## src/rtl/enc_pkg.sv

```systemverilog
// Shared types and helpers for the mask-to-index encoder.
// Holds the FSM state encoding and the index-width derivation.
package enc_pkg;

    typedef enum logic {
        IDLE = 1'b0,
        EMIT = 1'b1
    } state_t;

    function automatic int idx_w(input int n);
        return (n < 2) ? 1 : $clog2(n);
    endfunction

endpackage

```

## src/rtl/mask_index_encoder_lsb_find.sv

```systemverilog
// Combinational priority search: index of the lowest set bit of a vector,
// plus flags for "any bit set" and "at most one bit set".
module lsb_find
    import enc_pkg::*;
#(
    parameter  int N = 8,
    localparam int W = idx_w(N)
) (
    input  logic [N-1:0] i_vec,
    output logic [W-1:0] o_idx,
    output logic         o_any,
    output logic         o_single
);

    logic [N-1:0] w_clr_low;

    // Scan high to low so the lowest set bit is the final assignment.
    always_comb begin
        o_idx = '0;
        for (int i = N - 1; i >= 0; i--) begin
            if (i_vec[i]) o_idx = W'(i);
        end
    end

    assign w_clr_low = i_vec & (i_vec - N'(1));
    assign o_any     = |i_vec;
    assign o_single  = (w_clr_low == '0);

endmodule

```

## src/rtl/mask_index_encoder.sv

```systemverilog
// Serialises a request mask into one binary index per output beat, lowest
// set bit first; an all-zero mask yields a single beat flagged out_none.
module mask_index_encoder
    import enc_pkg::*;
#(
    parameter  int N = 8,
    localparam int W = idx_w(N)
) (
    input  logic         clk,
    input  logic         rst_n,
    input  logic         in_valid,
    output logic         in_ready,
    input  logic [N-1:0] in_mask,
    output logic         out_valid,
    input  logic         out_ready,
    output logic [W-1:0] out_idx,
    output logic         out_last,
    output logic         out_none
);

    state_t       r_state;
    logic [N-1:0] r_rem;
    logic [W-1:0] w_idx;
    logic         w_any;
    logic         w_single;
    logic         w_emit;

    lsb_find #(.N(N)) u_lsb_find (
        .i_vec    (r_rem),
        .o_idx    (w_idx),
        .o_any    (w_any),
        .o_single (w_single)
    );

    always_ff @(posedge clk) begin
        if (!rst_n) begin
            r_state <= IDLE;
            r_rem   <= '0;
        end else begin
            case (r_state)
                IDLE: begin
                    if (in_valid) begin
                        r_rem   <= in_mask;
                        r_state <= EMIT;
                    end
                end
                EMIT: begin
                    if (out_ready) begin
                        r_rem <= r_rem & (r_rem - N'(1));
                        if (w_single) r_state <= IDLE;
                    end
                end
                default: r_state <= IDLE;
            endcase
        end
    end

    // Outputs come only from rem/state, never from the input side.
    assign w_emit    = (r_state == EMIT);
    assign in_ready  = (r_state == IDLE);
    assign out_valid = w_emit;
    assign out_idx   = w_idx;
    assign out_last  = w_emit && w_single;
    assign out_none  = w_emit && !w_any;

endmodule

```

## config.mk

```make
export PLATFORM = ihp-sg13g2
export DESIGN_NAME = mask_index_encoder
export DESIGN_NICKNAME = d
export VERILOG_FILES = /design/src/rtl/enc_pkg.sv /design/src/rtl/mask_index_encoder_lsb_find.sv /design/src/rtl/mask_index_encoder.sv
export SDC_FILE = /design/constraint.sdc
export NUM_CORES = 1
export LEC_CHECK = 0
export BUFFER_PORTS_ARGS = -buffer_cell sg13g2_buf_2
export CAP_MARGIN = 20
export CORE_AREA = 22 22 85 88
export DETAILED_ROUTE_END_ITERATION = 10
export DIE_AREA = 0 0 107 110
export GPL_ROUTABILITY_DRIVEN = 0
export HOLD_SLACK_MARGIN = 0.05
export PLACE_DENSITY_LB_ADDON = 0.12
export SETUP_SLACK_MARGIN = 0.3
export SLEW_MARGIN = 30
export SYNTH_ARGS = -nofsm -noshare
export SYNTH_HDL_FRONTEND = slang
export SYNTH_HIERARCHICAL = 1
export SYNTH_SLANG_ARGS = --single-unit
```

## constraint.sdc

```tcl
create_clock -name clk -period 1.9 [get_ports clk]
set_input_delay 0 -clock clk [delete_from_list [all_inputs] [get_ports clk]]
set_output_delay 0 -clock clk [all_outputs]
set_load 0.05 [all_outputs]
```

## ihp-sg13g2_excerpts/config.mk

```make
# Some lines of ihp-sg13g2/config.mk
# A value set with ?= is a default, which the design's own settings replace.
export DONT_USE_CELLS += \
sg13g2_lgcp_1 \
sg13g2_sighold \
sg13g2_slgcp_1 \
sg13g2_dfrbp_2
export IO_PLACER_V ?= Metal2
export IO_PLACER_H ?= Metal3
export CORE_MARGIN ?= 17.5
export PLACE_DENSITY ?= 0.65
export MIN_ROUTING_LAYER    ?= Metal2
export MAX_ROUTING_LAYER    ?= Metal5
```

## ihp-sg13g2_excerpts/tech.lef

```lef
# Some lines of ihp-sg13g2/lef/sg13g2_tech.lef
LAYER Metal1
  TYPE ROUTING ;
  DIRECTION HORIZONTAL ;
  PITCH 0.42 ;
  WIDTH 0.16 ;
END Metal1
LAYER Metal2
  TYPE ROUTING ;
  DIRECTION VERTICAL ;
  PITCH 0.48 ;
  WIDTH 0.20 ;
END Metal2
LAYER Metal3
  TYPE ROUTING ;
  DIRECTION HORIZONTAL ;
  PITCH 0.42 ;
  WIDTH 0.20 ;
END Metal3
LAYER Metal4
  TYPE ROUTING ;
  DIRECTION VERTICAL ;
  PITCH 0.48 ;
  WIDTH 0.20 ;
END Metal4
LAYER Metal5
  TYPE ROUTING ;
  DIRECTION HORIZONTAL ;
  PITCH 0.42 ;
  WIDTH 0.20 ;
END Metal5
# Some lines of ihp-sg13g2/lef/sg13g2_stdcell.lef
SITE CoreSite
  CLASS CORE ;
  SIZE 0.48 BY 3.78 ;
END CoreSite
```

## ihp-sg13g2_excerpts/setRC.tcl

```tcl
# Some lines of ihp-sg13g2/setRC.tcl
# kohm/um and pF/um, for estimates until the routed wires are extracted.
set_layer_rc -layer Metal2 -resistance 2.53519E-03 -capacitance 1.69121E-04
set_layer_rc -layer Metal3 -resistance 1.54329E-03 -capacitance 1.82832E-04
set_layer_rc -layer Metal4 -resistance 6.31424E-04 -capacitance 1.66454E-04
set_layer_rc -layer Metal5 -resistance 6.84051E-04 -capacitance 8.57431E-05
set_wire_rc -signal -resistance 2.07259E-03 -capacitance 1.73072E-04
set_wire_rc -clock -resistance 2.48603E-03 -capacitance 1.44812E-04
```

## ihp-sg13g2_excerpts/cells.lib

```liberty
/* Excerpt of the cell library that the flow read, with its values unchanged. Cells: for some kinds
   of gate, the type with the most total area after synthesis of the first run. It also covers part
   of the worst setup path after synthesis of the first run. Some of that path's arcs have their
   delay table, in full. Of an arc's conditions, only those that set its delay on the path are kept.
   The other tables are samples, cut to their first index points. Other cells, attributes and tables
   are omitted. */
/* ihp-sg13g2/lib/sg13g2_stdcell_typ_1p20V_25C.lib */
library (sg13g2_stdcell_typ_1p20V_25C) {
  delay_model : table_lookup;
  capacitive_load_unit (1,pf);
  leakage_power_unit : "1pW";
  time_unit : "1ns";
  voltage_unit : "1V";
  nom_temperature : 25;
  nom_voltage : 1.2;
  operating_conditions (sg13g2_stdcell_typ_1p20V_25C) {
    process : 1;
    temperature : 25;
    voltage : 1.2;
  }
  lu_table_template (TIMING_DELAY_7x7ds1) {
    variable_1 : input_net_transition;
    variable_2 : total_output_net_capacitance;
  }
  power_lut_template (passive_POWER_7x1ds1) {
    variable_1 : input_transition_time;
  }
  cell (sg13g2_a22oi_1) {
    area : 10.8486;
    cell_leakage_power : 138.865;
    pin (Y) {
      direction : "output";
      function : "!((A1*A2)+(B1*B2))";
    }
    pin (A1) {
      direction : "input";
      capacitance : 0.00310361;
      rise_capacitance : 0.00308057;
      fall_capacitance : 0.00312665;
    }
    pin (A2) {
      direction : "input";
      capacitance : 0.00309569;
      rise_capacitance : 0.00314706;
      fall_capacitance : 0.00304433;
    }
    pin (B1) {
      direction : "input";
      capacitance : 0.00303787;
      rise_capacitance : 0.00317505;
      fall_capacitance : 0.0029007;
    }
    pin (B2) {
      direction : "input";
      capacitance : 0.00301539;
      rise_capacitance : 0.00307879;
      fall_capacitance : 0.002952;
    }
  }
  cell (sg13g2_and2_1) {
    area : 9.072;
    cell_leakage_power : 137.61;
    pin (X) {
      direction : "output";
      function : "(A*B)";
    }
    pin (A) {
      direction : "input";
      capacitance : 0.00254256;
      rise_capacitance : 0.00254437;
      fall_capacitance : 0.00254074;
    }
    pin (B) {
      direction : "input";
      capacitance : 0.00253612;
      rise_capacitance : 0.0025895;
      fall_capacitance : 0.00248274;
    }
  }
  cell (sg13g2_dfrbpq_1) {
    area : 48.9888;
    cell_leakage_power : 510.516;
    pin (Q) {
      direction : "output";
      function : "IQ";
      timing () {
        related_pin : "CLK";
        timing_sense : non_unate;
        timing_type : rising_edge;
        cell_rise (TIMING_DELAY_7x7ds1) {
          index_1 ("0.0186, 0.0966, 0.174, 0.3294, 0.6408, 1.263, 2.5074");
          index_2 ("0.001, 0.0234, 0.039, 0.0648, 0.108, 0.18, 0.3");
          values ( \
            "0.156312, 0.221556, 0.264872, 0.336742, 0.456284, 0.655461, 0.98727", \
            "0.193883, 0.259702, 0.303134, 0.374646, 0.494267, 0.693571, 1.02603", \
            "0.219552, 0.28525, 0.328671, 0.400172, 0.519756, 0.718981, 1.05283", \
            "0.258003, 0.323679, 0.367198, 0.438686, 0.558207, 0.75734, 1.0894", \
            "0.313349, 0.378983, 0.422406, 0.494019, 0.613563, 0.812697, 1.14462", \
            "0.389671, 0.455303, 0.498808, 0.570266, 0.689911, 0.889149, 1.22102", \
            "0.492522, 0.55849, 0.601935, 0.673454, 0.793027, 0.992345, 1.32417" \
          );
        }
      }
    }
    pin (CLK) {
      direction : "input";
      capacitance : 0.00276968;
      rise_capacitance : 0.00296935;
      fall_capacitance : 0.00253673;
      internal_power () {
        rise_power (passive_POWER_7x1ds1) {
          index_1 ("0.0186, 0.0966");
          values ( \
            "0.0110468, 0.0106605" \
          );
        }
      }
    }
    pin (D) {
      direction : "input";
      capacitance : 0.00141962;
      rise_capacitance : 0.00140953;
      fall_capacitance : 0.00142972;
    }
    pin (RESET_B) {
      direction : "input";
      capacitance : 0.00508666;
      rise_capacitance : 0.00509659;
      fall_capacitance : 0.00507838;
    }
    ff (IQ,IQN) {
      clear : "RESET_B'";
      clocked_on : "CLK";
      next_state : "D";
    }
  }
  cell (sg13g2_inv_1) {
    area : 5.4432;
    pin (Y) {
      direction : "output";
      function : "!(A)";
      timing () {
        related_pin : "A";
        timing_sense : negative_unate;
        timing_type : combinational;
        cell_fall (TIMING_DELAY_7x7ds1) {
          index_1 ("0.0186, 0.0966, 0.174, 0.3294, 0.6408, 1.263, 2.5074");
          index_2 ("0.001, 0.0234, 0.039, 0.0648, 0.108, 0.18, 0.3");
          values ( \
            "0.0198838, 0.0721482, 0.106608, 0.163526, 0.258838, 0.417664, 0.68239", \
            "0.0396842, 0.11785, 0.155482, 0.21366, 0.309006, 0.467732, 0.732414", \
            "0.0504068, 0.151895, 0.196172, 0.259858, 0.357974, 0.517016, 0.781368", \
            "0.0639681, 0.20284, 0.259958, 0.33725, 0.447722, 0.613551, 0.87889", \
            "0.0825663, 0.278092, 0.355484, 0.457674, 0.59548, 0.788178, 1.07181", \
            "0.10692, 0.382434, 0.493138, 0.633677, 0.820791, 1.06594, 1.40599", \
            "0.138582, 0.518518, 0.678865, 0.883179, 1.1421, 1.4823, 1.92415" \
          );
        }
      }
    }
    pin (A) {
      direction : "input";
      capacitance : 0.00286745;
      rise_capacitance : 0.0029192;
      fall_capacitance : 0.00281571;
    }
  }
  cell (sg13g2_o21ai_1) {
    area : 9.072;
    cell_leakage_power : 126.64;
    pin (Y) {
      direction : "output";
      function : "!((A1+A2)*B1)";
      timing () {
        related_pin : "B1";
        timing_sense : negative_unate;
        timing_type : combinational;
        when : "(!A1 * A2)";
        cell_fall (TIMING_DELAY_7x7ds1) {
          index_1 ("0.0186, 0.0966, 0.174, 0.3294, 0.6408, 1.263, 2.5074");
          index_2 ("0.001, 0.0234, 0.039, 0.0648, 0.108, 0.18, 0.3");
          values ( \
            "0.0305325, 0.125421, 0.189685, 0.295857, 0.473533, 0.769475, 1.2627", \
            "0.0513187, 0.164905, 0.230136, 0.336448, 0.514298, 0.81075, 1.30396", \
            "0.0623565, 0.198658, 0.268314, 0.376429, 0.554242, 0.850408, 1.34397", \
            "0.0764785, 0.250706, 0.332275, 0.450627, 0.633447, 0.929889, 1.42266", \
            "0.0946925, 0.325776, 0.429484, 0.57201, 0.778373, 1.08925, 1.58432", \
            "0.116567, 0.429012, 0.565673, 0.750947, 1.00547, 1.36629, 1.89842", \
            "0.139551, 0.558188, 0.747135, 0.995308, 1.33004, 1.78661, 2.42144" \
          );
        }
      }
    }
    pin (A1) {
      direction : "input";
      capacitance : 0.00337155;
      rise_capacitance : 0.00346418;
      fall_capacitance : 0.00327892;
    }
    pin (A2) {
      direction : "input";
      capacitance : 0.0033406;
      rise_capacitance : 0.00352754;
      fall_capacitance : 0.00315366;
    }
    pin (B1) {
      direction : "input";
      capacitance : 0.00320963;
      rise_capacitance : 0.00329962;
      fall_capacitance : 0.00311964;
    }
  }
}
```

; ---- Cells and area after synthesis of the first run, for the excerpt's cell types
[synth_cell_usage]
columns = lib_cell, n, total_area_um2
row1 = dfrbpq_1, 9, 440.9
row2 = and2_1, 9, 81.6
row3 = o21ai_1, 9, 81.6
row4 = a22oi_1, 7, 75.9
row5 = inv_1, 4, 21.8
row6 = types not in the excerpt (17), 49, 511.7
row7 = total, 87, 1213.6

; ---- Worst setup path after synthesis of the first run, arc by arc
; No wires, ideal clock.
[synth_path_start]
kind = flip-flop to flip-flop
launch_clk_at_ns = 0.0000
[synth_path_arcs]
columns = lib_cell, pins, edge_in_out, input_slew_ns, load_cap_pF, arc_delay_ns, t_out_ns
row1 = dfrbpq_1, CLK->Q, rise->rise, 0.0000, 0.0732, 0.3509, 0.3509
row2 = inv_1, A->Y, rise->fall, 0.3026, 0.0581, 0.3044, 0.6553
row3 = mux2_1, S->X, fall->rise, 0.2329, 0.0033, 0.1878, 0.8431
row4 = o21ai_1, B1->Y, rise->fall, 0.0342, 0.0025, 0.0412, 0.8843
row5 = and2_1, B->X, fall->fall, 0.0571, 0.0014, 0.0803, 0.9646
[synth_capture]
arrival_time_ns = 0.9646
required_time_ns = 1.7831
slack_ns = 0.8185

==> key figures, run 1 <==
Status
  • Status: complete, no violations

Detailed routing
  • Starting DRT DRC Count: 37
  • Drc violations: 0
  • Vias: 643
  • Vias per std cell: ~5.2
  • DRT antenna net count: 0
  • Average wire per standard cell: between 20 and 25 um
  • Pre-Repair DR Iteration Count: 4
  • Final wirelength: between 2000 and 3000 um

Clock network
  • Clk slew on worst S/H paths: approximately 0.060 ns
  • Clock Path Buffers: 2
  • H-Tree Level Count: 1
  • CTS tree: built
  • Post-CTS resize count: 0
  • Worst skew pair latency: ~0.16 ns
  • Total CTS buffers: 3
  • Clock root buffer: buf_2
  • # clock sinks: 9

Placement
  • I/O Buffers: 18
  • HPWL Detailed: around 2100 um

Final layout
  • Post-layout util: 0.374
  • Layout Nets: ~140
  • Inserted Diodes: 0
  • Fraction of layout cells with a size suffix above 1: 0.195
  • Filler cells: 279
  • Area delta synth->final: 24.4%

Logic synthesis
  • Synth Register Bits: 9
  • Syn_area_per_cell: 14.0 um^2
  • Top cell type's share of synthesized area: 0.363
  • Dominant cell type by area after synthesis: dfrbpq_1
  • Top post-synthesis cells by area: dfrbpq_1 36%, and2_1 6.7%, o21ai_1 6.7%
  • Top_reg_cell synth: dfrbpq_1
  • Most frequent cells after synthesis: 9 x and2_1, 9 x dfrbpq_1, 9 x o21ai_1
  • Yosys warns: 4
  • Unique masters post-synth: 22
  • Sequential fraction of the synthesis area: 0.363
  • Synthesized cell area: about 1200 um^2
  • Post-synthesis cell count: a little under 90

Job
  • Maximum capacitance violations: 0

Setup path
  • Max stage delay on crit path: 0.27 ns
  • Worst Path Max Fanout: 5
  • Crit-path cells: or4_1, nor2_2, a22oi_1, a22oi_1, and2_1, buf_2
  • Arr. time, crit path: approximately 1.2 ns
  • Worst setup endpoint: out_last
  • Reg-to-Reg Start: r_rem[2]
  • Critical Path RT: around 1.9 ns
  • Crit. End Element: output pin
  • Worst r2r path cells: 6
  • CP Launch Type: flop
  • Slowest cell on the critical path: or4_1
  • Critical Path Source: r_rem[2]
  • Reg-to-reg endpoint: out_valid
  • Critical path type: flop to output pin
  • CP dominant cell by count: a22oi_1
  • R2R setup slack: 0.82 ns

Timing
  • Final Max Slew Viols: 0
  • Slew Limit Headroom: 0.908
  • Clock Skew: about 0.0077 ns
  • Slew at the pin closest to its max-slew limit: about 0.23 ns
  • Tcrit/Tclk final: 0.637
  • Setup violators final: 0
  • Minimum clock period: 1.21 ns
  • Setup TNS: 0 ns
  • Number of max-fanout violations in the final report: 0
  • RSZ-0062 raised after global routing: no
  • F_max: around 830 MHz
  • Final Hold Fails: 0

Die
  • Placement Rows: 17
  • Placeable Area: between 4000 and 5000 um^2
  • Top Ports: 19
  • Tapcell count: 0
  • Die width: about 110 um
  • Initial Util: 0.300
  • Die footprint: 11,800 um^2
  • Vert. Die Dim: between 100 and 150 um

Power and ir drop
  • VDD IR max: 1.36 mV
  • Pwr dens: roughly 320 nW/um^2
  • Leakage power: about 160 nW

Global routing
  • First-pass GRT wire length: ~4300 um
  • Tot GR Track Use: 0.0347
  • Initial antenna violation count: 0
  • Largest net degree at the start of global routing: 9
  • Final global-route overflow total: 0
  • Vias in the first global route: approximately 700

Hold path
  • Worst Hold Class: input pin to flop
## cells in the final DEF, fill, tap and decap left out
| cell type | count |
|---|---|
| buf_2 | 21 |
| and2_1 | 9 |
| o21ai_1 | 9 |
| dfrbpq_1 | 9 |
| tiehi | 9 |
| nor2_1 | 8 |
| nand2_1 | 8 |
| nand2b_1 | 8 |
| a22oi_1 | 7 |
| nor2b_1 | 6 |
| inv_1 | 5 |
| dlygate4sd3_1 | 4 |
| buf_1 | 3 |
| a21oi_1 | 3 |
| or3_1 | 2 |
| mux2_1 | 2 |
| or4_1 | 2 |
| nor3_1 | 2 |
| nor4_2 | 1 |
| nor2b_2 | 1 |
| and3_1 | 1 |
| nand3_1 | 1 |
| a21o_1 | 1 |
| nor2_2 | 1 |
## worst min path at each step
stage	start	depth (start not counted)	end
after floorplan	rst_n	1	r_rem[3]
after global placement	rst_n	2	r_rem[5]
after detailed placement	rst_n	2	r_rem[5]
after CTS	in_valid	3	out_valid
after global routing	in_mask[3]	4	r_rem[3]
final	in_valid	3	out_valid
## registers in the layout, indices dropped and copies added (netlist names)
name,cells
r_rem,8
out_valid,1
## cell type report
cell class              instances  area (um^2)  share of cell area
flip-flops and latches          9          441               0.292
clock inverters                 1         5.44             0.00361
multi-input cells              72          699               0.463
inverters                       4         21.8              0.0144
repair buffers                 25          250               0.166
tie cells                       9         65.3              0.0433
clock buffers                   3         27.2              0.0180
## critical path, delay by kind of cell (launching register included)
kind	cells	cell delay, ns
simple gates	3	0.47
compound gates	2	0.20
buf+inv	1	0.14
flops	1	0.24
## timing repair
item / CTS / global route
hold buffers: 4 / 0
endpoints found under the hold margin: 6 / 0
setup buffers: 0 / 0
## cells by family (layout without fill, tap and decap cells)
kind of cell | count (synthesis) | after routing | share of synthesized area
AND/OR/NAND/NOR | 50 | 50 | 0.383
AO/OA/AOI/OAI | 20 | 20 | 0.163
flip-flops | 9 | 9 | 0.363
buffers and inverters | 5 | 33 | 0.0553
multiplexers | 2 | 2 | 0.0299
other | 1 | 9 | 0.00598
## routing by layer
metal	routed length, um	track usage	share of wire	vias to the layer above
Metal4	36	0	0.014	2
Metal3	1060	0.0478	0.40	9
Metal1	-	-	-	368
Metal5	4	0	0.0015	-
Metal2	1560	0.0964	0.59	264
## metrics by stage
| stage | std cells | cell area [um^2] | total power (W) | setup WS [ns] | hold WS [ns] |
|---|---|---|---|---|---|
| floorplan | 95 | 1270 | 0.000384 | 0.819 | 0.0865 |
| global placement | 115 | 1410 | 0.000417 | 0.821 | 0.177 |
| detailed placement | 115 | 1410 | 0.000417 | 0.821 | 0.179 |
| CTS | 123 | 1510 | 0.000496 | 0.658 | 0.0565 |
| global route | 123 | 1510 | 0.000518 | 0.567 | 0.0688 |
| finish | 123 | 1510 | 0.000490 | 0.690 | 0.0636 |
## power breakdown
| group | internal, W | switching (W) |
|---|---|---|
| sequential | 0.000269 | 0.0000130 |
| clock | 0.0000329 | 0.0000409 |
| combinational | 0.0000568 | 0.0000770 |
| total | 0.000359 | 0.000131 |
(Power assumes the default switching activity.)
==> run 2: changes to the inputs <==
==> constraint.sdc (replaced) <==
create_clock -name clk -period 1.2 [get_ports clk]
set_input_delay 0 -clock clk [delete_from_list [all_inputs] [get_ports clk]]
set_output_delay 0 -clock clk [all_outputs]
set_load 0.05 [all_outputs]
==> run 2 against run 1 <==
Against the previous run:
- final area up 20%
- count of clock-buffer cells in the layout unchanged
- via count up 20%
- clock power up 74%
- sequential power up 58%
- routed wire length up 13%
- flip-flop and latch count unchanged
- highest routed layer is now Metal4
- utilization up 7.6 points
- first-iteration DRC count up 24%
- critical path depth unchanged
- combinational power up 120%
- clock skew up 0.0057 ns
- largest cell class unchanged
==> key figures, run 2 (synthesized netlist as in run 1, its figures left out) <==
Status
  • Status: complete, no violations

Clock network
  • H-Tree Level Count: 1
  • Worst skew pair latency: roughly 0.17 ns
  • Total CTS buffers: 3
  • Clock Path Buffers: 2
  • Clock root buffer: buf_2
  • CTS tree: built
  • # clock sinks: 9
  • Clk slew on worst S/H paths: around 0.07 ns

Detailed routing
  • Starting DRT DRC Count: 46
  • Vias: around 770
  • Drc violations: 0
  • Vias per std cell: roughly 5.5
  • Wl on Metal2: between 1500 and 2000 um
  • Average wire per standard cell: between 20 and 25 um
  • Metal3 wire len: around 1300 um
  • Pre-Repair DR Iteration Count: 4
  • DRT antenna net count: 0
  • Final wirelength: slightly above 3000 um
  • DR WL Metal4: 37 um

Hold path
  • Worst Hold Launch: in_mask[3]
  • Worst Hold Class: input pin to flop

Setup path
  • Critical path's top delay family: simple AND/OR/NAND/NOR gates
  • Slowest cell on the critical path: or4_1
  • Worst Path Max Fanout: 3
  • Critical path type: flop to output pin
  • Max stage delay on crit path: roughly 0.24 ns
  • Bufs and invs on worst path: 1
  • CP Launch Type: flop
  • Crit-path cells: or4_1, nor2_2, a22oi_1, a22oi_1, and2_1, buf_8
  • Reg-to-Reg Start: r_rem[0]
  • CP dominant cell by count: a22oi_1
  • Critical Path Source: r_rem[0]
  • Arr. time, crit path: about 1.1 ns
  • Critical Path RT: 1.20 ns
  • Crit. End Element: output pin

Placement
  • HPWL Detailed: ~2100 um
  • I/O Buffers: 18

Timing
  • Setup violators final: 0
  • Slew Limit Headroom: 0.935
  • Setup TNS: 0 ns
  • Clock Skew: 0.0134 ns
  • Final Hold Fails: 0
  • F_max: about 900 MHz
  • Minimum clock period: approximately 1.1 ns
  • Tcrit/Tclk final: 0.928
  • Final Max Slew Viols: 0
  • Slew at the pin closest to its max-slew limit: around 0.16 ns
  • RSZ-0062 raised after global routing: yes
  • Number of max-fanout violations in the final report: 0

Die
  • Initial Util: 0.300
  • Placeable Area: a little over 4000 um^2
  • Vert. Die Dim: 110 um
  • Die width: between 100 and 150 um
  • Die footprint: ~12,000 um^2
  • Placement Rows: 17
  • Tapcell count: 0
  • Top Ports: 19

Final layout
  • Fraction of layout cells with a size suffix above 1: 0.340
  • Reg with most FFs: r_rem
  • Area delta synth->final: 49.6%
  • Layout Nets: roughly 150
  • Inserted Diodes: 0
  • Largest register FFs: 8
  • Most frequent cells in the layout: 18 x buf_2, 15 x buf_1
  • Most common cell after layout, fill and taps aside: buf_2

Global routing
  • Initial antenna violation count: 0
  • Tot GR Track Use: 0.0367
  • First-pass GRT wire length: about 4600 um
  • Final global-route overflow total: 0
  • Largest net degree at the start of global routing: 9
  • Vias in the first global route: roughly 740

Power and ir drop
  • VDD IR max: approximately 4.5 mV
  • Total power: 0.000875 W
  • Leakage power: roughly 140 nW
  • Pwr dens: around 480 nW/um^2

Job
  • Maximum capacitance violations: 0
## run 2: routing by layer
metal / share of wire / vias to the layer above / global-route usage
Metal5: 0 / - / 0
Metal4: 0.012 / 0 / 0
Metal3: 0.42 / 10 / 0.0545
Metal2: 0.57 / 353 / 0.0968
Metal1: - / 406 / -
## run 2: power breakdown
group / switching (W) / internal [W]
Combinational: 0.000150 / 0.000150
Clock: 0.0000763 / 0.0000525
Sequential: 0.0000150 / 0.000431
Total: 0.000241 / 0.000634
## run 2: metrics by stage
stage | hold slack (ns) | worst slack, ns | instances | area (um^2) | util
final | 0.0568 | 0.0862 | 141 | 1820 | 0.449
after global routing | 0.0546 | 0.00703 | 141 | 1820 | 0.449
after CTS | 0.0506 | 0.0844 | 135 | 1750 | 0.432
after detailed placement | 0.182 | 0.151 | 115 | 1420 | 0.351
after global placement | 0.184 | 0.203 | 115 | 1420 | 0.351
after floorplan | 0.0865 | 0.260 | 95 | 1280 | -
## run 2: worst reg2reg max path: stages (launching register included)
cell	delay, ns
dfrbpq_2	0.21
or4_1	0.24
nor2_2	0.07
a22oi_1	0.09
a22oi_1	0.11
buf_1	0.09
buf_1	0.06
nand3_1	0.06
nor2b_1	0.08
## run 2: final cells by class
cell class / count / area (um^2)
repair buffers: 43 / 504
tie cells: 9 / 65.3
inverters: 4 / 23.6
clock inverters: 1 / 5.44
multi-input cells: 72 / 733
flip-flops and latches: 9 / 457
fillers: 284 / 2220
clock buffers: 3 / 27.2
## run 2: path summary, 6_finish.rpt
| kind | cells past startpoint | end | slack (ns) |
|---|---|---|---|
| min | 4 | r_rem[3] | 0.06 |
| max reg2reg | 8 | out_valid | 0.09 |
| min reg2reg | 2 | r_rem[1] | 0.38 |
| max | 6 | out_last | 0.09 |
## run 2: what timing repair did
| action | 4_1_cts | 5_1_grt |
|---|---|---|
| setup buffers | 12 | 6 |
| setup endpoints to repair | 11 | 12 |
| resized for setup | 26 | 5 |
| pin swaps | 6 | 5 |
| hold buffers | 4 | 0 |
| endpoints found under the hold margin | 6 | 0 |
